### src/rtl/occupancy_pkg.sv
// Shared types for the multi-lane occupancy counter: lane FSM state
// encoding, state width, and the per-lane completion event record.
package occupancy_pkg;

  localparam int ST_W = 3;

  typedef enum logic [ST_W-1:0] {
    IDLE  = 3'd0,
    EN_A  = 3'd1,
    EN_AB = 3'd2,
    EN_B  = 3'd3,
    EX_B  = 3'd4,
    EX_AB = 3'd5,
    EX_A  = 3'd6
  } lane_state_t;

  typedef struct packed {
    logic entry;
    logic exit;
  } lane_event_t;

endpackage

### src/rtl/occupancy_lane_fsm.sv
// Per-lane beam sequence recogniser. Outer beam a, inner beam b.
// A->AB->B->clear is an entry; B->AB->A->clear is an exit. Partial
// passages that clear early are dropped. entry_now/exit_now flag the
// completing cycle combinationally so the shared counter can update on
// the same edge as the registered pulses.
module occupancy_lane_fsm
  import occupancy_pkg::*;
(
  input  logic            clk,
  input  logic            reset_n,
  input  logic            a,
  input  logic            b,
  output logic [ST_W-1:0] state,
  output logic            entry_now,
  output logic            exit_now,
  output logic            entry_pulse,
  output logic            exit_pulse
);

  lane_state_t state_q;

  assign entry_now = (state_q == EN_B) && !a && !b;
  assign exit_now  = (state_q == EX_A) && !a && !b;
  assign state     = state_q;

  // Sequence FSM plus one-cycle completion pulses.
  always_ff @(posedge clk or negedge reset_n) begin
    if (!reset_n) begin
      state_q     <= IDLE;
      entry_pulse <= 1'b0;
      exit_pulse  <= 1'b0;
    end else begin
      // NOTE: non-blocking assignments on all flops so every register
      // samples pre-edge values regardless of statement order.
      entry_pulse <= entry_now;
      exit_pulse  <= exit_now;
      case (state_q)
        IDLE: begin
          if (a && !b)      state_q <= EN_A;
          else if (!a && b) state_q <= EX_B;
        end
        EN_A: begin
          if (a && b)        state_q <= EN_AB;
          else if (!a && !b) state_q <= IDLE;
        end
        EN_AB: begin
          if (!a && b)       state_q <= EN_B;
          else if (a && !b)  state_q <= EN_A;
          else if (!a && !b) state_q <= IDLE;
        end
        EN_B: begin
          if (!a && !b)     state_q <= IDLE;
          else if (a && b)  state_q <= EN_AB;
        end
        EX_B: begin
          if (a && b)        state_q <= EX_AB;
          else if (!a && !b) state_q <= IDLE;
        end
        EX_AB: begin
          if (a && !b)       state_q <= EX_A;
          else if (!a && b)  state_q <= EX_B;
          else if (!a && !b) state_q <= IDLE;
        end
        EX_A: begin
          if (!a && !b)     state_q <= IDLE;
          else if (a && b)  state_q <= EX_AB;
        end
        default: state_q <= IDLE;
      endcase
    end
  end

endmodule

### src/rtl/occupancy_counter.sv
// Multi-lane occupancy counter. One sequence FSM per lane; completions
// from all lanes are netted and applied to a single count saturating at
// [0, CAPACITY], with sticky overflow/underflow flags and a synchronous
// clear. Define OCC_SYNC_EN to insert a 2-flop synchroniser on every
// sensor input (adds 2 cycles of sensor-to-output latency).
module occupancy_counter
  import occupancy_pkg::*;
#(
  parameter  int NUM_LANES = 2,
  parameter  int CAPACITY  = 15,
  localparam int CNT_W     = $clog2(CAPACITY + 1)
) (
  input  logic                      clk,
  input  logic                      reset_n,
  input  logic                      clr,
  input  logic [NUM_LANES-1:0]      sens_a,
  input  logic [NUM_LANES-1:0]      sens_b,
  output logic [CNT_W-1:0]          count,
  output logic                      full,
  output logic                      empty,
  output logic [NUM_LANES-1:0]      entry_pulse,
  output logic [NUM_LANES-1:0]      exit_pulse,
  output logic                      ovf_err,
  output logic                      unf_err,
  output logic [ST_W*NUM_LANES-1:0] debug_state
);

  // Delta is wide enough for +/-NUM_LANES; the sum adds headroom for
  // both the count range and a negative residual.
  localparam int DW = $clog2(NUM_LANES) + 2;
  localparam int SW = CNT_W + DW + 1;
  localparam logic signed [SW-1:0] CAP_S = SW'(CAPACITY);

  logic [NUM_LANES-1:0] a_in, b_in;
  logic [NUM_LANES-1:0] entry_now, exit_now;
  lane_event_t          lane_evt [NUM_LANES];

`ifdef OCC_SYNC_EN
  logic [NUM_LANES-1:0] a_s1, a_s2, b_s1, b_s2;

  // Two-stage synchronisers on the raw beam inputs.
  always_ff @(posedge clk or negedge reset_n) begin
    if (!reset_n) begin
      a_s1 <= '0;
      a_s2 <= '0;
      b_s1 <= '0;
      b_s2 <= '0;
    end else begin
      a_s1 <= sens_a;
      a_s2 <= a_s1;
      b_s1 <= sens_b;
      b_s2 <= b_s1;
    end
  end

  assign a_in = a_s2;
  assign b_in = b_s2;
`else
  assign a_in = sens_a;
  assign b_in = sens_b;
`endif

  for (genvar i = 0; i < NUM_LANES; i++) begin : g_lane
    occupancy_lane_fsm u_fsm (
      .clk         (clk),
      .reset_n     (reset_n),
      .a           (a_in[i]),
      .b           (b_in[i]),
      .state       (debug_state[ST_W*i +: ST_W]),
      .entry_now   (entry_now[i]),
      .exit_now    (exit_now[i]),
      .entry_pulse (entry_pulse[i]),
      .exit_pulse  (exit_pulse[i])
    );
    assign lane_evt[i] = {entry_now[i], exit_now[i]};
  end

  logic [CNT_W-1:0]        count_q, count_d;
  logic                    ovf_q, unf_q, ovf_hit, unf_hit;
  logic [DW-1:0]           n_ent, n_ex;
  logic signed [DW-1:0]    delta;
  logic signed [SW-1:0]    sum;

  // Net this cycle's completions, then clamp only the residual.
  always_comb begin
    // NOTE: every variable gets a default first so no path can infer a latch.
    n_ent   = '0;
    n_ex    = '0;
    ovf_hit = 1'b0;
    unf_hit = 1'b0;
    for (int i = 0; i < NUM_LANES; i++) begin
      n_ent = n_ent + DW'(lane_evt[i].entry);
      n_ex  = n_ex  + DW'(lane_evt[i].exit);
    end
    delta   = $signed(n_ent) - $signed(n_ex);
    sum     = $signed({{(SW-CNT_W){1'b0}}, count_q})
            + $signed({{(SW-DW){delta[DW-1]}}, delta});
    count_d = sum[CNT_W-1:0];
    if (sum < 0) begin
      count_d = '0;
      unf_hit = 1'b1;
    end else if (sum > CAP_S) begin
      count_d = CNT_W'(CAPACITY);
      ovf_hit = 1'b1;
    end
  end

  // Count and sticky error flags; clear wins over any same-cycle event.
  always_ff @(posedge clk or negedge reset_n) begin
    if (!reset_n) begin
      count_q <= '0;
      ovf_q   <= 1'b0;
      unf_q   <= 1'b0;
    end else if (clr) begin
      count_q <= '0;
      ovf_q   <= 1'b0;
      unf_q   <= 1'b0;
    end else begin
      count_q <= count_d;
      if (ovf_hit) ovf_q <= 1'b1;
      if (unf_hit) unf_q <= 1'b1;
    end
  end

  assign count   = count_q;
  assign full    = (count_q == CNT_W'(CAPACITY));
  assign empty   = (count_q == '0);
  assign ovf_err = ovf_q;
  assign unf_err = unf_q;

endmodule

### config.mk
export PLATFORM = ihp-sg13g2
export DESIGN_NAME = occupancy_counter
export DESIGN_NICKNAME = d
export VERILOG_FILES = /design/src/rtl/occupancy_pkg.sv /design/src/rtl/occupancy_lane_fsm.sv /design/src/rtl/occupancy_counter.sv
export SDC_FILE = /design/constraint.sdc
export NUM_CORES = 1
export LEC_CHECK = 0
export BUFFER_PORTS_ARGS = -buffer_cell sg13g2_buf_2
export CORE_AREA = 25 25 88 91
export DETAILED_ROUTE_END_ITERATION = 8
export DIE_AREA = 0 0 113 116
export HOLD_SLACK_MARGIN = 0.15
export PLACE_DENSITY = 0.76
export RECOVER_POWER = 100
export SKIP_LAST_GASP = 1
export SYNTH_ARGS = -nofsm -noshare
export SYNTH_HDL_FRONTEND = slang
export SYNTH_HIERARCHICAL = 1
export SYNTH_SLANG_ARGS = --single-unit
export TNS_END_PERCENT = 50
### constraint.sdc
create_clock -name clk -period 3.99 [get_ports clk]
set_input_delay 1.197 -clock clk [delete_from_list [all_inputs] [get_ports clk]]
set_output_delay 1.197 -clock clk [all_outputs]
set_load 0.02 [all_outputs]
# Word level (Yosys, flattened, before mapping)
# Index checks and enable logic that the tools add are counted.
word_totals:
  regBits: 16
  latch_bits: 0
  ram_bits: 0
  mem_bits_ro: 0
  in_bits: 7
  out_inout_bits: 18
  elab_cells: 99
  n_memories: 0
classes:
  addsub: 4
  n_mul: 0
  div_mod_pow: 0
  magnitude_cmp: 2
  n_eq_ne: 19
  n_shift: 0
  mux: 38
  n_bitwise: 0
  reduce_logical: 27
op_table:
  columns: ["cell", "n"]
  rows:
  - ["3-bit two-way mux", 26]
  - ["3-bit one-hot mux with 7 select lines", 2]
  - ["3-bit == test, second input constant", 6]
  - ["1-bit logical AND", 16]
  - ["3-bit by 2-bit == test with 1-bit output, second input constant", 4]
  - ["4-bit two-way mux", 3]
  - ["3-bit inequality test, second input constant", 4]
  - ["1-bit two-way mux", 7]
  - ["5-bit by 3-bit adder with 6-bit output", 1]
  - ["3-bit by 1-bit == test with 1-bit output, second input constant", 2]
  - ["6-bit by 5-bit > comparator with 1-bit output, second input constant", 1]
  - ["3-bit logical NOT", 2]
  - ["6-bit by 1-bit < comparator with 1-bit output, second input constant", 1]
  - ["3-bit by 1-bit inequality test with 1-bit output, second input constant", 2]
  - ["3-bit AND reduction", 2]
  - ["1-bit by 1-bit adder with 2-bit output", 2]
  - ["4-bit == test, second input constant", 1]
  - ["1-bit logical NOT", 4]
  - ["4-bit logical NOT", 1]
  - ["2-bit nonzero test", 2]
  - ["2-bit by 2-bit subtractor with 3-bit output", 1]

# Longest topological paths before layout
# Gate-level depths: netlist (run 1).
logic_depth:
  word_depth: 11
  ltp_mapped: 9

# Cells and area by module
# The synthesis (run 1) kept the hierarchy.
modules_own_cells:
  columns: ["mod", "instances", "cells_per_inst", "area_per_inst_um2", "seq_area_each_um2"]
  rows:
  - ["occupancy_counter", 1, 88, 1119.4, 293.9]
  - ["occupancy_lane_fsm", 2, 30, 473.5, 244.9]

# Worst setup path before layout (run 1)
# No wires, ideal clock.
synth_path:
  path_kind: "input port to flip-flop"
  from: "in sens_b[0]"
  to: "reg count_q[1], in the netlist count[1]"
  setup_time_ns: 0.132
  arrival_time_ns: 2.225
  setup_slack_ns: 1.634
  path_stages: 8
  path_cell_list: "nor2_2 nand2_1 nor3_1 a21o_2 nand3_1 nand2_1 or4_1 nand4_1"
synth_between:
  elab_chain_len: 9
synth_rtl:
  columns: ["element", "line_no", "source"]
  rows:
  - ["from (decl)", "occupancy_counter.sv:17", "input logic [NUM_LANES-1:0] sens_b,"]
  - ["1-bit logical NOT (*)", "occupancy_lane_fsm.sv:22", "assign entry_now = (state_q == EN_B) && !a && !b;"]
  - ["1-bit logical AND (*)", "occupancy_lane_fsm.sv:22", null]
  - ["net entry_now[0]", "occupancy_counter.sv:35", "logic [NUM_LANES-1:0] entry_now, exit_now;"]
  - ["1-bit by 1-bit adder with 2-bit output (*)", "occupancy_counter.sv:92", "n_ent = n_ent + DW'(lane_evt[i].entry);"]
  - ["2-bit by 2-bit subtractor with 3-bit output (*)", "occupancy_counter.sv:95", "delta = $signed(n_ent) - $signed(n_ex);"]
  - ["5-bit by 3-bit adder with 6-bit output (*)", "occupancy_counter.sv:97", "+ $signed({{(SW-DW){delta[DW-1]}}, delta});"]
  - ["6-bit by 5-bit > comparator with 1-bit output", "occupancy_counter.sv:102", "end else if (sum > CAP_S) begin"]
  - ["4-bit two-way mux", "occupancy_counter.sv:102", null]
  - ["4-bit two-way mux (*)", "occupancy_counter.sv:99", "if (sum < 0) begin"]
  - ["4-bit two-way mux (*)", "occupancy_counter.sv:114", "end else if (clr) begin"]
  - ["to (signal assigned)", "occupancy_counter.sv:119", "count_q <= count_d;"]
  - ["to (decl)", "occupancy_counter.sv:78", "logic [CNT_W-1:0] count_q, count_d;"]
# Mark *: on every way through the listed nets, which the timed path passes. The rest lies on a longest branch.
# A chain may end at the register's enable or synchronous reset.

# Worst setup path after layout (run 1)
layout_path:
  from: "in sens_a[1]"
  to: "reg count_q[1], in the netlist count[1]"
layout_between:
  elab_chain_len: 10
layout_rtl:
  columns: ["element", "line_no", "source"]
  rows:
  - ["from (decl)", "occupancy_counter.sv:16", "input logic [NUM_LANES-1:0] sens_a,"]
  - ["1-bit logical NOT (*)", "occupancy_lane_fsm.sv:22", null]
  - ["1-bit logical AND (*) (2 in a row)", "occupancy_lane_fsm.sv:22", null]
  - ["net entry_now[1]", "occupancy_counter.sv:35", null]
  - ["1-bit by 1-bit adder with 2-bit output (*)", "occupancy_counter.sv:92", null]
  - ["2-bit by 2-bit subtractor with 3-bit output (*)", "occupancy_counter.sv:95", null]
  - ["5-bit by 3-bit adder with 6-bit output (*)", "occupancy_counter.sv:97", null]
  - ["6-bit by 5-bit > comparator with 1-bit output", "occupancy_counter.sv:102", null]
  - ["4-bit two-way mux", "occupancy_counter.sv:102", null]
  - ["4-bit two-way mux (*)", "occupancy_counter.sv:99", null]
  - ["4-bit two-way mux (*)", "occupancy_counter.sv:114", null]
# Marks and branches as above.

==> flow_summary.yaml, run 1 <==
placement:
  dp_slack_ns: 1.38
  port_buffers: 24
  place.gp.congestion: 0.493
  dpl_cell_area_um2: 2290
  dp_hpwl_um: 3380
worst_setup_path:
  path_max_fanout: 8
  reg2reg_from: "g_lane[1].u_fsm/state[1]"
  reg2reg_to: "count[1]"
  max_stage_delay_ns: 0.39
  crit_type: "input port to flop"
  cp-start-kind: "input port"
  crit_path_end_kind: "flop"
  arrival_ns: 2.60
  reg2reg_depth: 8
  path_cells: "buf_1 > nor2_1 > nand2_1 > nor3_1 > a21o_1 > nand3_1 > nand2_1 > or4_1 > nand4_1"
  rrSetupSlack_ns: 2.31
  crit_slowest_cell: "nor3_1"
  cp.required_ns: 4.04
  crit_top_cell: "nand2_1"
grt:
  overflow: 0
  grt_pass1_wl_um: 6850
  grt_max_degree: 9
  grtUsageTotal_pct: 4.70
  antenna_found_initial: 0
  grt_pass1_vias: 1118
sta:
  finalSetupViolCount: 0
  fin_ws_ns: 1.44
  period_minus_slack_ns: 2.55
  slew_headroom_pct: 81.3
  slew_violations: 0
  fin_crit_sh_pct: 63.9
  rsz0062_at_grt: "false"
  drv_fanout: 0
  tightest_slew_ns: 0.470
  report.final.hold_viol_count: 0
  skew_ns: 0.00467
  tns_ns: 0
  fmax_ghz: 0.392
power:
  intPower_uw: 308
  power_frac_seq_pct: 60.8
  p_comb_share_pct: 24.8
  p_sw_uw: 113
  cellPowerDensity_nw_per_um2: 185
  irDropWorstVdd_mv: 1.95
  power.share.clock_pct: 14.4
  p_leak_nw: 114
  swShare_pct: 26.8
synth:
  synth_cells: 148
  avgSynthCellArea_um2: 14.0
  synth_warnings: 5
  synth.cell_area_um2: 2070
  synth_nets: 155
  synth_cell_types: 30
  ys_ff_latch: 16
  yosysSeqAreaShare_pct: 37.9
clock_network:
  htreeDepth: 2
  cts_buffer_depth: 2
  cts_hold_buffers: 0
  cts_root_buf: "buf_2"
  cts_setup_buffers: 0
  numCtsBuffers: 5
  clock-sinks: 16
  clk_pin_slew_ns: 0.05
  cts-resized-gates: 0
  clk_latency_ns: 0.19
  tritoncts: "built"
detailed_routing:
  post_drt_wl_per_cell_um: 22.7
  via_count: 1167
  drc_errors: 0
  metal2_length_um: 2320
  metal4_length_um: 158
  wl_metal3_um: 1730
  drt-pass1-iter-count: 4
  postRouteAntennaNets: 0
  vias_per_cell: 6.31
  finalWirelength_um: 4210
  drt_iter0_drc: 69
  highest-signal-layer: "Metal5"
die:
  chipWidth_um: 113
  ioPinCount: 25
  die_y_um: 116
  row_count: 17
  start_util_pct: 51.5
  core_um2: 4010
  die_area_um2: 13100
  nWellTaps: 0
finish:
  antenna_cells: 0
  area_delta_synth_final_pct: 10.3
  layout_commonest_cell: "buf_1"
  nFillCells: 242
  multi_input_area_um2: 1110
  nets: 194
  final_cell_mix: "34 x buf_1, 16 x dfrbpq_1, 13 x nand2_1, 13 x a21oi_1, 12 x inv_1"
  drive_gt1_share_pct: 5.95
  stdcell_area_um2: 2280
  final_core_util_pct: 56.8
  register_area_um2: 784
status:
  run_status: "completed"
hold_path:
  holdCritStartpoint: "unf_err"
  hold_depth: 2
  min_path_type: "flop to flop"
  worstHoldEndpoint: "unf_err"
run:
  drv_cap: 0
==> per-stage QoR <==
step / power, mW / hold WS, ns / instances
floorplan: 0.331 / 0.322 / 148
global placement: 0.365 / 0.274 / 180
detailed placement: 0.370 / 0.286 / 180
global route: 0.443 / 0.316 / 185
finish: 0.422 / 0.291 / 185
CTS: 0.428 / 0.299 / 185
==> worst max path at each step <==
stage                     endpoint  startpoint  cells past startpoint  slack, ns
after floorplan           count[1]   sens_b[0]                      8       1.63
after global placement     unf_err   sens_b[0]                     10       1.42
after detailed placement  count[2]   sens_b[0]                     10       1.38
after CTS                 count[1]   sens_b[0]                     10       1.57
after global routing      count[2]   sens_a[0]                     10       1.31
final                     count[1]   sens_a[1]                      9       1.44
==> metal layers <==
metal   global-route usage (%)  vias to the layer above
Metal1                       -                      601
Metal2                    12.6                      524
Metal4                       0                        2
Metal3                    6.77                       40
Metal5                       0                        -
==> critical path, delay by kind of cell <==
| kind | cells | cell delay (ns) |
|---|---|---|
| and+or+nand+nor | 7 | 1.08 |
| buffers and inverters | 1 | 0.11 |
| AOI/OAI and AO/OA | 1 | 0.22 |
==> flip-flops by register name, indices dropped and copies added, names as in the netlist <==
name / cells
count: 4
unf_err: 1
g_lane.u_fsm/state: 6
g_lane.u_fsm/entry_pulse: 2
ovf_err: 1
g_lane.u_fsm/exit_pulse: 2
==> synthesized netlist by cell type <==
master | number | area (um^2)
dfrbpq_1 | 16 | 784
a21oi_1 | 13 | 118
nand2_1 | 13 | 94.3
inv_1 | 12 | 65.3
nand3_1 | 10 | 90.7
o21ai_1 | 10 | 90.7
nor2_1 | 9 | 65.3
nand2b_1 | 8 | 72.6
nor3_1 | 8 | 72.6
or2_1 | 7 | 63.5
a21o_1 | 4 | 50.8
nand4_1 | 4 | 43.5
xnor2_1 | 4 | 58.1
a221oi_1 | 3 | 43.5
a22oi_1 | 3 | 32.5
buf_4 | 3 | 43.5
and2_1 | 2 | 18.1
buf_8 | 2 | 47.2
nor2_2 | 2 | 21.8
nor2b_1 | 2 | 18.1
nor2b_2 | 2 | 25.4
nor4_1 | 2 | 21.8
xor2_1 | 2 | 29.0
a21o_2 | 1 | 14.5
a21oi_2 | 1 | 14.5
and4_1 | 1 | 14.5
nand3b_1 | 1 | 12.7
or2_2 | 1 | 10.9
or3_2 | 1 | 14.5
or4_1 | 1 | 14.5
==> final cells by class <==
type	instances	area share, %
multi-input cells	115	48.7
clock buffers	5	1.99
repair buffers	37	12.0
flip-flops and latches	16	34.4
inverters	12	2.87
==> power groups by stage <==
stage,Clock (mW),Sequential [mW],Combinational [mW]
2_1_floorplan,0,0.277,0.0536
3_3_place_gp,0,0.258,0.107
3_5_place_dp,0,0.259,0.111
4_1_cts,0.0611,0.256,0.111
5_1_grt,0.0686,0.258,0.116
6_report,0.0607,0.256,0.105
==> logic make-up after synthesis <==
| family | after synthesis | share of synthesized area [%] |
|---|---|---|
| AND/OR/NAND/NOR | 74 | 32.7 |
| AO/OA/AOI/OAI | 35 | 17.6 |
| buffers and inverters | 17 | 7.55 |
| flip-flops | 16 | 37.9 |
| XOR/XNOR | 6 | 4.21 |
(Power assumes the default switching activity.)
==> run 2: changes to the inputs <==
Settings changed: ABC_AREA from default to 1, CORE_AREA 25 25 88 91 to default, CORE_MARGIN from default to 25, CORE_UTILIZATION from default to 50, DIE_AREA 0 0 113 116 to default.
Clock period 3.99 ns to 2.1 ns, I/O delays scaled along.
==> run 2 against run 1 <==
Effect of this change: sequential cell count unchanged; highest routed layer is now Metal4; combinational power rose to 2.6 times the previous value; synthesized cell count up 3.4%; core utilization up 2.6 points; largest cell class unchanged.
==> flow_summary.yaml, run 2 <==
sta:
  slew_violations: 0
  tns_ns: 0
  report.final.hold_viol_count: 0
  period_minus_slack_ns: 1.91
  slew_headroom_pct: 91.1
  rsz0062_at_grt: "false"
  fin_crit_sh_pct: 90.8
  drv_fanout: 0
  finalSetupViolCount: 0
  skew_ns: 0.00366
  tightest_slew_ns: 0.223
  fmax_ghz: 0.525
worst_setup_path:
  crit_path_end_kind: "flop"
  reg2reg_from: "g_lane[1].u_fsm/state[2]"
  cp-start-kind: "input port"
  reg2reg_depth: 14
  reg2reg_to: "count[3]"
  startpoint: "sens_b[0]"
  arrival_ns: 1.97
  path_max_fanout: 7
  cp.required_ns: 2.16
  crit_type: "input port to flop"
  rrSetupSlack_ns: 0.40
die:
  die_area_um2: 12700
  core_um2: 3740
  chipWidth_um: 113
  start_util_pct: 52.4
  ioPinCount: 25
  nWellTaps: 0
  row_count: 16
  die_y_um: 113
clock_network:
  tritoncts: "built"
  cts-resized-gates: 0
  cts_setup_buffers: 0
  cts_buffer_depth: 2
  cts_root_buf: "buf_2"
  clk_latency_ns: 0.18
  htreeDepth: 2
  clock-sinks: 16
  numCtsBuffers: 5
  clk_pin_slew_ns: 0.05
  cts_hold_buffers: 0
power:
  cellPowerDensity_nw_per_um2: 402
  p_leak_nw: 101
  irDropWorstVdd_mv: 2.17
synth:
  ys_ff_latch: 16
  synth_nets: 160
  synth_cells: 153
  yosysMostFrequentCell: "nand2_1"
  synthDominantCellAreaShare_pct: 40.0
  yosysTopAreaCell: "dfrbpq_1"
  synth.area.top_cells: "dfrbpq_1 40%, nand2_1 10%, nor2_1 6.7%"
  synth_warnings: 5
  synth_ff_type: "dfrbpq_1"
  synth_common_cells: "27 x nand2_1, 20 x inv_1, 18 x nor2_1"
  synth.cell_area_um2: 1960
  avgSynthCellArea_um2: 12.8
  synth_cell_types: 23
  yosysSeqAreaShare_pct: 40.0
detailed_routing:
  post_drt_wl_per_cell_um: 20.0
  via_count: 1054
  postRouteAntennaNets: 0
  drc_errors: 0
  drt-pass1-iter-count: 4
  drt_iter0_drc: 65
  vias_per_cell: 5.64
  finalWirelength_um: 3750
grt:
  antenna_found_initial: 0
  grtUsageTotal_pct: 4.37
  grt_pass1_wl_um: 6210
  use_metal4_pct: 0
  grt_util_metal3_pct: 6.50
  metal2_usage_pct: 11.6
  overflow: 0
  grt-busiest-layer: "Metal2"
  grt_max_degree: 9
  grt_pass1_vias: 1057
placement:
  port_buffers: 24
  dpl_cell_area_um2: 2220
  place.gp.congestion: 0.499
  dp_hpwl_um: 3190
finish:
  drive_gt1_share_pct: 13.9
  nFillCells: 229
  stdcell_area_um2: 2220
  largest_register_ffs: 6
  antenna_cells: 0
  area_delta_synth_final_pct: 13.4
  final_cell_mix: "28 x nand2_1, 24 x buf_1, 21 x inv_1"
  nets: 196
  layout_commonest_cell: "nand2_1"
hold_path:
  hold_depth: 2
  worstHoldEndpoint: "unf_err"
  min_path_type: "flop to flop"
  holdCritStartpoint: "unf_err"
status:
  run_status: "completed"
run:
  drv_cap: 0
==> run 2: final cells by class <==
| cell class | instances | area [um^2] | share of cell area [%] |
|---|---|---|---|
| Multi-Input combinational cell | 114 | 1040 | 46.7 |
| Sequential cell | 16 | 784 | 35.2 |
| Timing Repair Buffer | 29 | 220 | 9.87 |
| Inverter | 23 | 136 | 6.12 |
| Clock buffer | 5 | 45.4 | 2.04 |
==> run 2: metrics by stage <==
| stage | std cells | worst slack, ns | power [mW] | hold WS, ns | utilization (%) |
|---|---|---|---|---|---|
| after floorplan | 153 | 0.263 | 0.705 | 0.320 | - |
| after global routing | 187 | 0.0279 | 0.951 | 0.308 | 59.4 |
| after global placement | 182 | 0.0203 | 0.796 | 0.276 | 59.2 |
| after detailed placement | 182 | -0.0446 | 0.805 | 0.280 | 59.2 |
| final | 187 | 0.193 | 0.894 | 0.288 | 59.4 |
| after CTS | 187 | 0.146 | 0.914 | 0.294 | 60.4 |
==> run 2: metal layers <==
| layer | part of all wire, % | routed length, um |
|---|---|---|
| Metal4 | 1.8 | 68 |
| Metal2 | 57 | 2150 |
| Metal5 | 0 | 0 |
| Metal3 | 41 | 1530 |
==> run 2: worst max path at each step <==
| stage | slack [ns] | cells past startpoint | end |
|---|---|---|---|
| global placement | 0.02 | 15 | count[3] |
| CTS | 0.15 | 15 | count[3] |
| finish | 0.19 | 16 | count[3] |
| detailed placement | -0.04 | 16 | count[3] |
| global route | 0.03 | 15 | count[0] |
| floorplan | 0.26 | 13 | count[2] |
==> run 2: cells by family (layout without fill, tap and decap cells) <==
group,count (synthesis),count (layout),share of synthesized area (%)
buf+inv,23,57,7.03
compound gates,18,18,9.71
simple gates,90,90,38.9
flops,16,16,40.0
xor+xnor,6,6,4.44
==> run 2: power breakdown <==
group / internal, mW / total, mW / switching [mW]
clock network: 0.0470 / 0.109 / 0.0623
logic: 0.0996 / 0.270 / 0.170
registers: 0.479 / 0.515 / 0.0361
==> run 2: worst max-delay path, cell delays in order <==
cell     delay, ns
buf_2         0.08
inv_1         0.05
nand2_1       0.07
nor2_1        0.15
inv_4         0.05
nand2_2       0.04
nand3_1       0.12
and2_1        0.11
nand2_2       0.08
nand3_1       0.14
a21oi_2       0.11
nor2b_2       0.06
nor2_2        0.09
nor2b_1       0.05
nor3_1        0.10
nor2b_1       0.05
==> run 3: changes to the inputs <==
Settings changed: SETUP_SLACK_MARGIN from default to 0.5.
==> run 3 against run 2 <==
Effect of this change: clock power is essentially flat; count of clock-buffer cells in the layout is the same; register-to-register slack lost 0.07 ns; combinational power grew 15%; final area grew 26%; non-clock buffer count grew 54; worst hold slack gained 0.011 ns; sequential cell count is the same.
==> flow_summary.yaml, run 3 (same netlist as run 2, synthesis figures left out) <==
status:
  run_status: "completed"
sta:
  report.final.hold_viol_count: 0
  skew_ns: 0.00660
  tightest_slew_ns: 0.202
  rsz0062_at_grt: "true"
  fin_crit_sh_pct: 92.5
  finalSetupViolCount: 0
  fmax_ghz: 0.515
  holdWs_ns: 0.300
  slew_headroom_pct: 91.9
  period_minus_slack_ns: 1.94
  slew_violations: 0
  drv_fanout: 0
  tns_ns: 0
die:
  die_area_um2: 12700
  start_util_pct: 52.4
  die_y_um: 113
  ioPinCount: 25
  nWellTaps: 0
  core_um2: 3740
  chipWidth_um: 113
  row_count: 16
hold_path:
  worstHoldEndpoint: "unf_err"
  holdCritStartpoint: "unf_err"
  hold_depth: 2
  min_path_type: "flop to flop"
finish:
  drive_gt1_share_pct: 16.6
  largest_register_ffs: 6
  area_delta_synth_final_pct: 42.6
  nets: 250
  final_cell_mix: "75 x buf_1, 27 x nand2_1, 16 x nor2_1, 16 x dfrbpq_1, 15 x inv_1"
  final_core_util_pct: 74.7
  layout_commonest_cell: "buf_1"
  antenna_cells: 0
  nFillCells: 174
grt:
  grt_util_metal3_pct: 6.41
  antenna_found_initial: 0
  grt_max_degree: 8
  grt_pass1_vias: 1215
  use_metal4_pct: 0.493
  grt_pass1_wl_um: 7570
  grtUsageTotal_pct: 5.44
  metal2_usage_pct: 16.2
  overflow: 0
  grt-busiest-layer: "Metal2"
power:
  irDropWorstVdd_mv: 2.42
  p_sw_uw: 287
  p_comb_share_pct: 33.0
  cellPowerDensity_nw_per_um2: 335
  p_leak_nw: 77.9
  p_total_uw: 938
  intPower_uw: 651
  power.share.clock_pct: 11.7
  power_frac_seq_pct: 55.3
  swShare_pct: 30.6
worst_setup_path:
  rrSetupSlack_ns: 0.33
  crit_top_cell: "buf_1"
  reg2reg_from: "g_lane[1].u_fsm/state[0]"
  reg2reg_depth: 16
  crit_path_end_kind: "flop"
  reg2reg_to: "count[2]"
  crit_type: "input port to flop"
  cp.required_ns: 2.17
  cp-start-kind: "input port"
  crit_slowest_cell: "nor2_1"
  max_stage_delay_ns: 0.19
  path_cells: "buf_8 > inv_8 > nand2_1 > nor2_1 > inv_4 > nand2_2 > buf_1 > buf_1 > and2_1 > nand2_2 > xnor2_1 > nor2b_2 > buf_1 > buf_1 > nand2_2 > o21ai_1 > nor2b_1"
  arrival_ns: 2.01
  path_max_fanout: 6
clock_network:
  htreeDepth: 2
  cts_hold_buffers: 0
  numCtsBuffers: 5
  cts_root_buf: "buf_2"
  tritoncts: "built"
  clock-sinks: 16
  clk_pin_slew_ns: 0.04
  clk_latency_ns: 0.19
  cts_buffer_depth: 2
placement:
  place.gp.congestion: 0.518
  port_buffers: 24
  dp_hpwl_um: 2920
detailed_routing:
  drt_iter0_drc: 97
  post_drt_wl_per_cell_um: 19.9
  vias_per_cell: 5.59
  finalWirelength_um: 4810
  drt-pass1-iter-count: 4
  drc_errors: 0
  postRouteAntennaNets: 0
  via_count: 1347
run:
  drv_cap: 0
-- run 3: changes by cell type in the layout (fill, tap and decap cells not counted), sizes merged --
cell  before  now
buf       34   88
-- run 3: worst max-delay path: cells and delay by family --
kind,cells,cell delay (ns)
AND/OR/NAND/NOR,8,0.73
XOR/XNOR,1,0.13
buffers and inverters,7,0.47
AO/OA/AOI/OAI,1,0.04
-- run 3: metal layers --
| metal | vias to the layer above | wire length [um] |
|---|---|---|
| Metal2 | 604 | 2780 |
| Metal1 | 681 | - |
| Metal5 | - | 12 |
| Metal4 | 2 | 322 |
| Metal3 | 60 | 1690 |
-- run 3: layout make-up --
cell class                      count  area, um^2  share of cell area (%)
Multi-Input combinational cell    114        1070                    38.1
Sequential cell                    16         784                    28.0
Timing Repair Buffer               83         719                    25.7
Inverter                           23         183                    6.55
Clock buffer                        5        45.4                    1.62
-- run 3: what timing repair did --
action | 4_1_cts | 5_1_grt
setup buffers | 47 | 8
pin swaps | 11 | 11
endpoints found under the hold margin | 0 | 0
endpoints found under the setup margin | 6 | 8
resized for setup | 13 | 7
-- run 3: through the flow --
stage               cells  worst slack (ns)  instance area [um^2]
finish                241             0.158                  2800
global route          241            0.0653                  2800
CTS                   233             0.338                  2760
detailed placement    181            0.0500                  2260
global placement      181             0.107                  2260
floorplan             153             0.352                  2010
-- run 3: power by group through the flow --
stage / sequential (mW) / combinational (mW) / clock [mW]
finish: 0.519 / 0.310 / 0.109
global route: 0.524 / 0.345 / 0.126
CTS: 0.518 / 0.306 / 0.112
detailed placement: 0.524 / 0.280 / 0
global placement: 0.522 / 0.279 / 0
floorplan: 0.556 / 0.151 / 0
-- run 3: worst max path at each step --
stage / from / to / slack, ns
after detailed placement: sens_b[1] / count[2] / 0.05
after global placement: sens_b[1] / count[2] / 0.11
final: sens_b[0] / count[2] / 0.16
after global routing: sens_b[1] / g_lane[1].u_fsm/state[2] / 0.07
after CTS: sens_a[1] / count[3] / 0.34
after floorplan: sens_b[0] / count[2] / 0.35
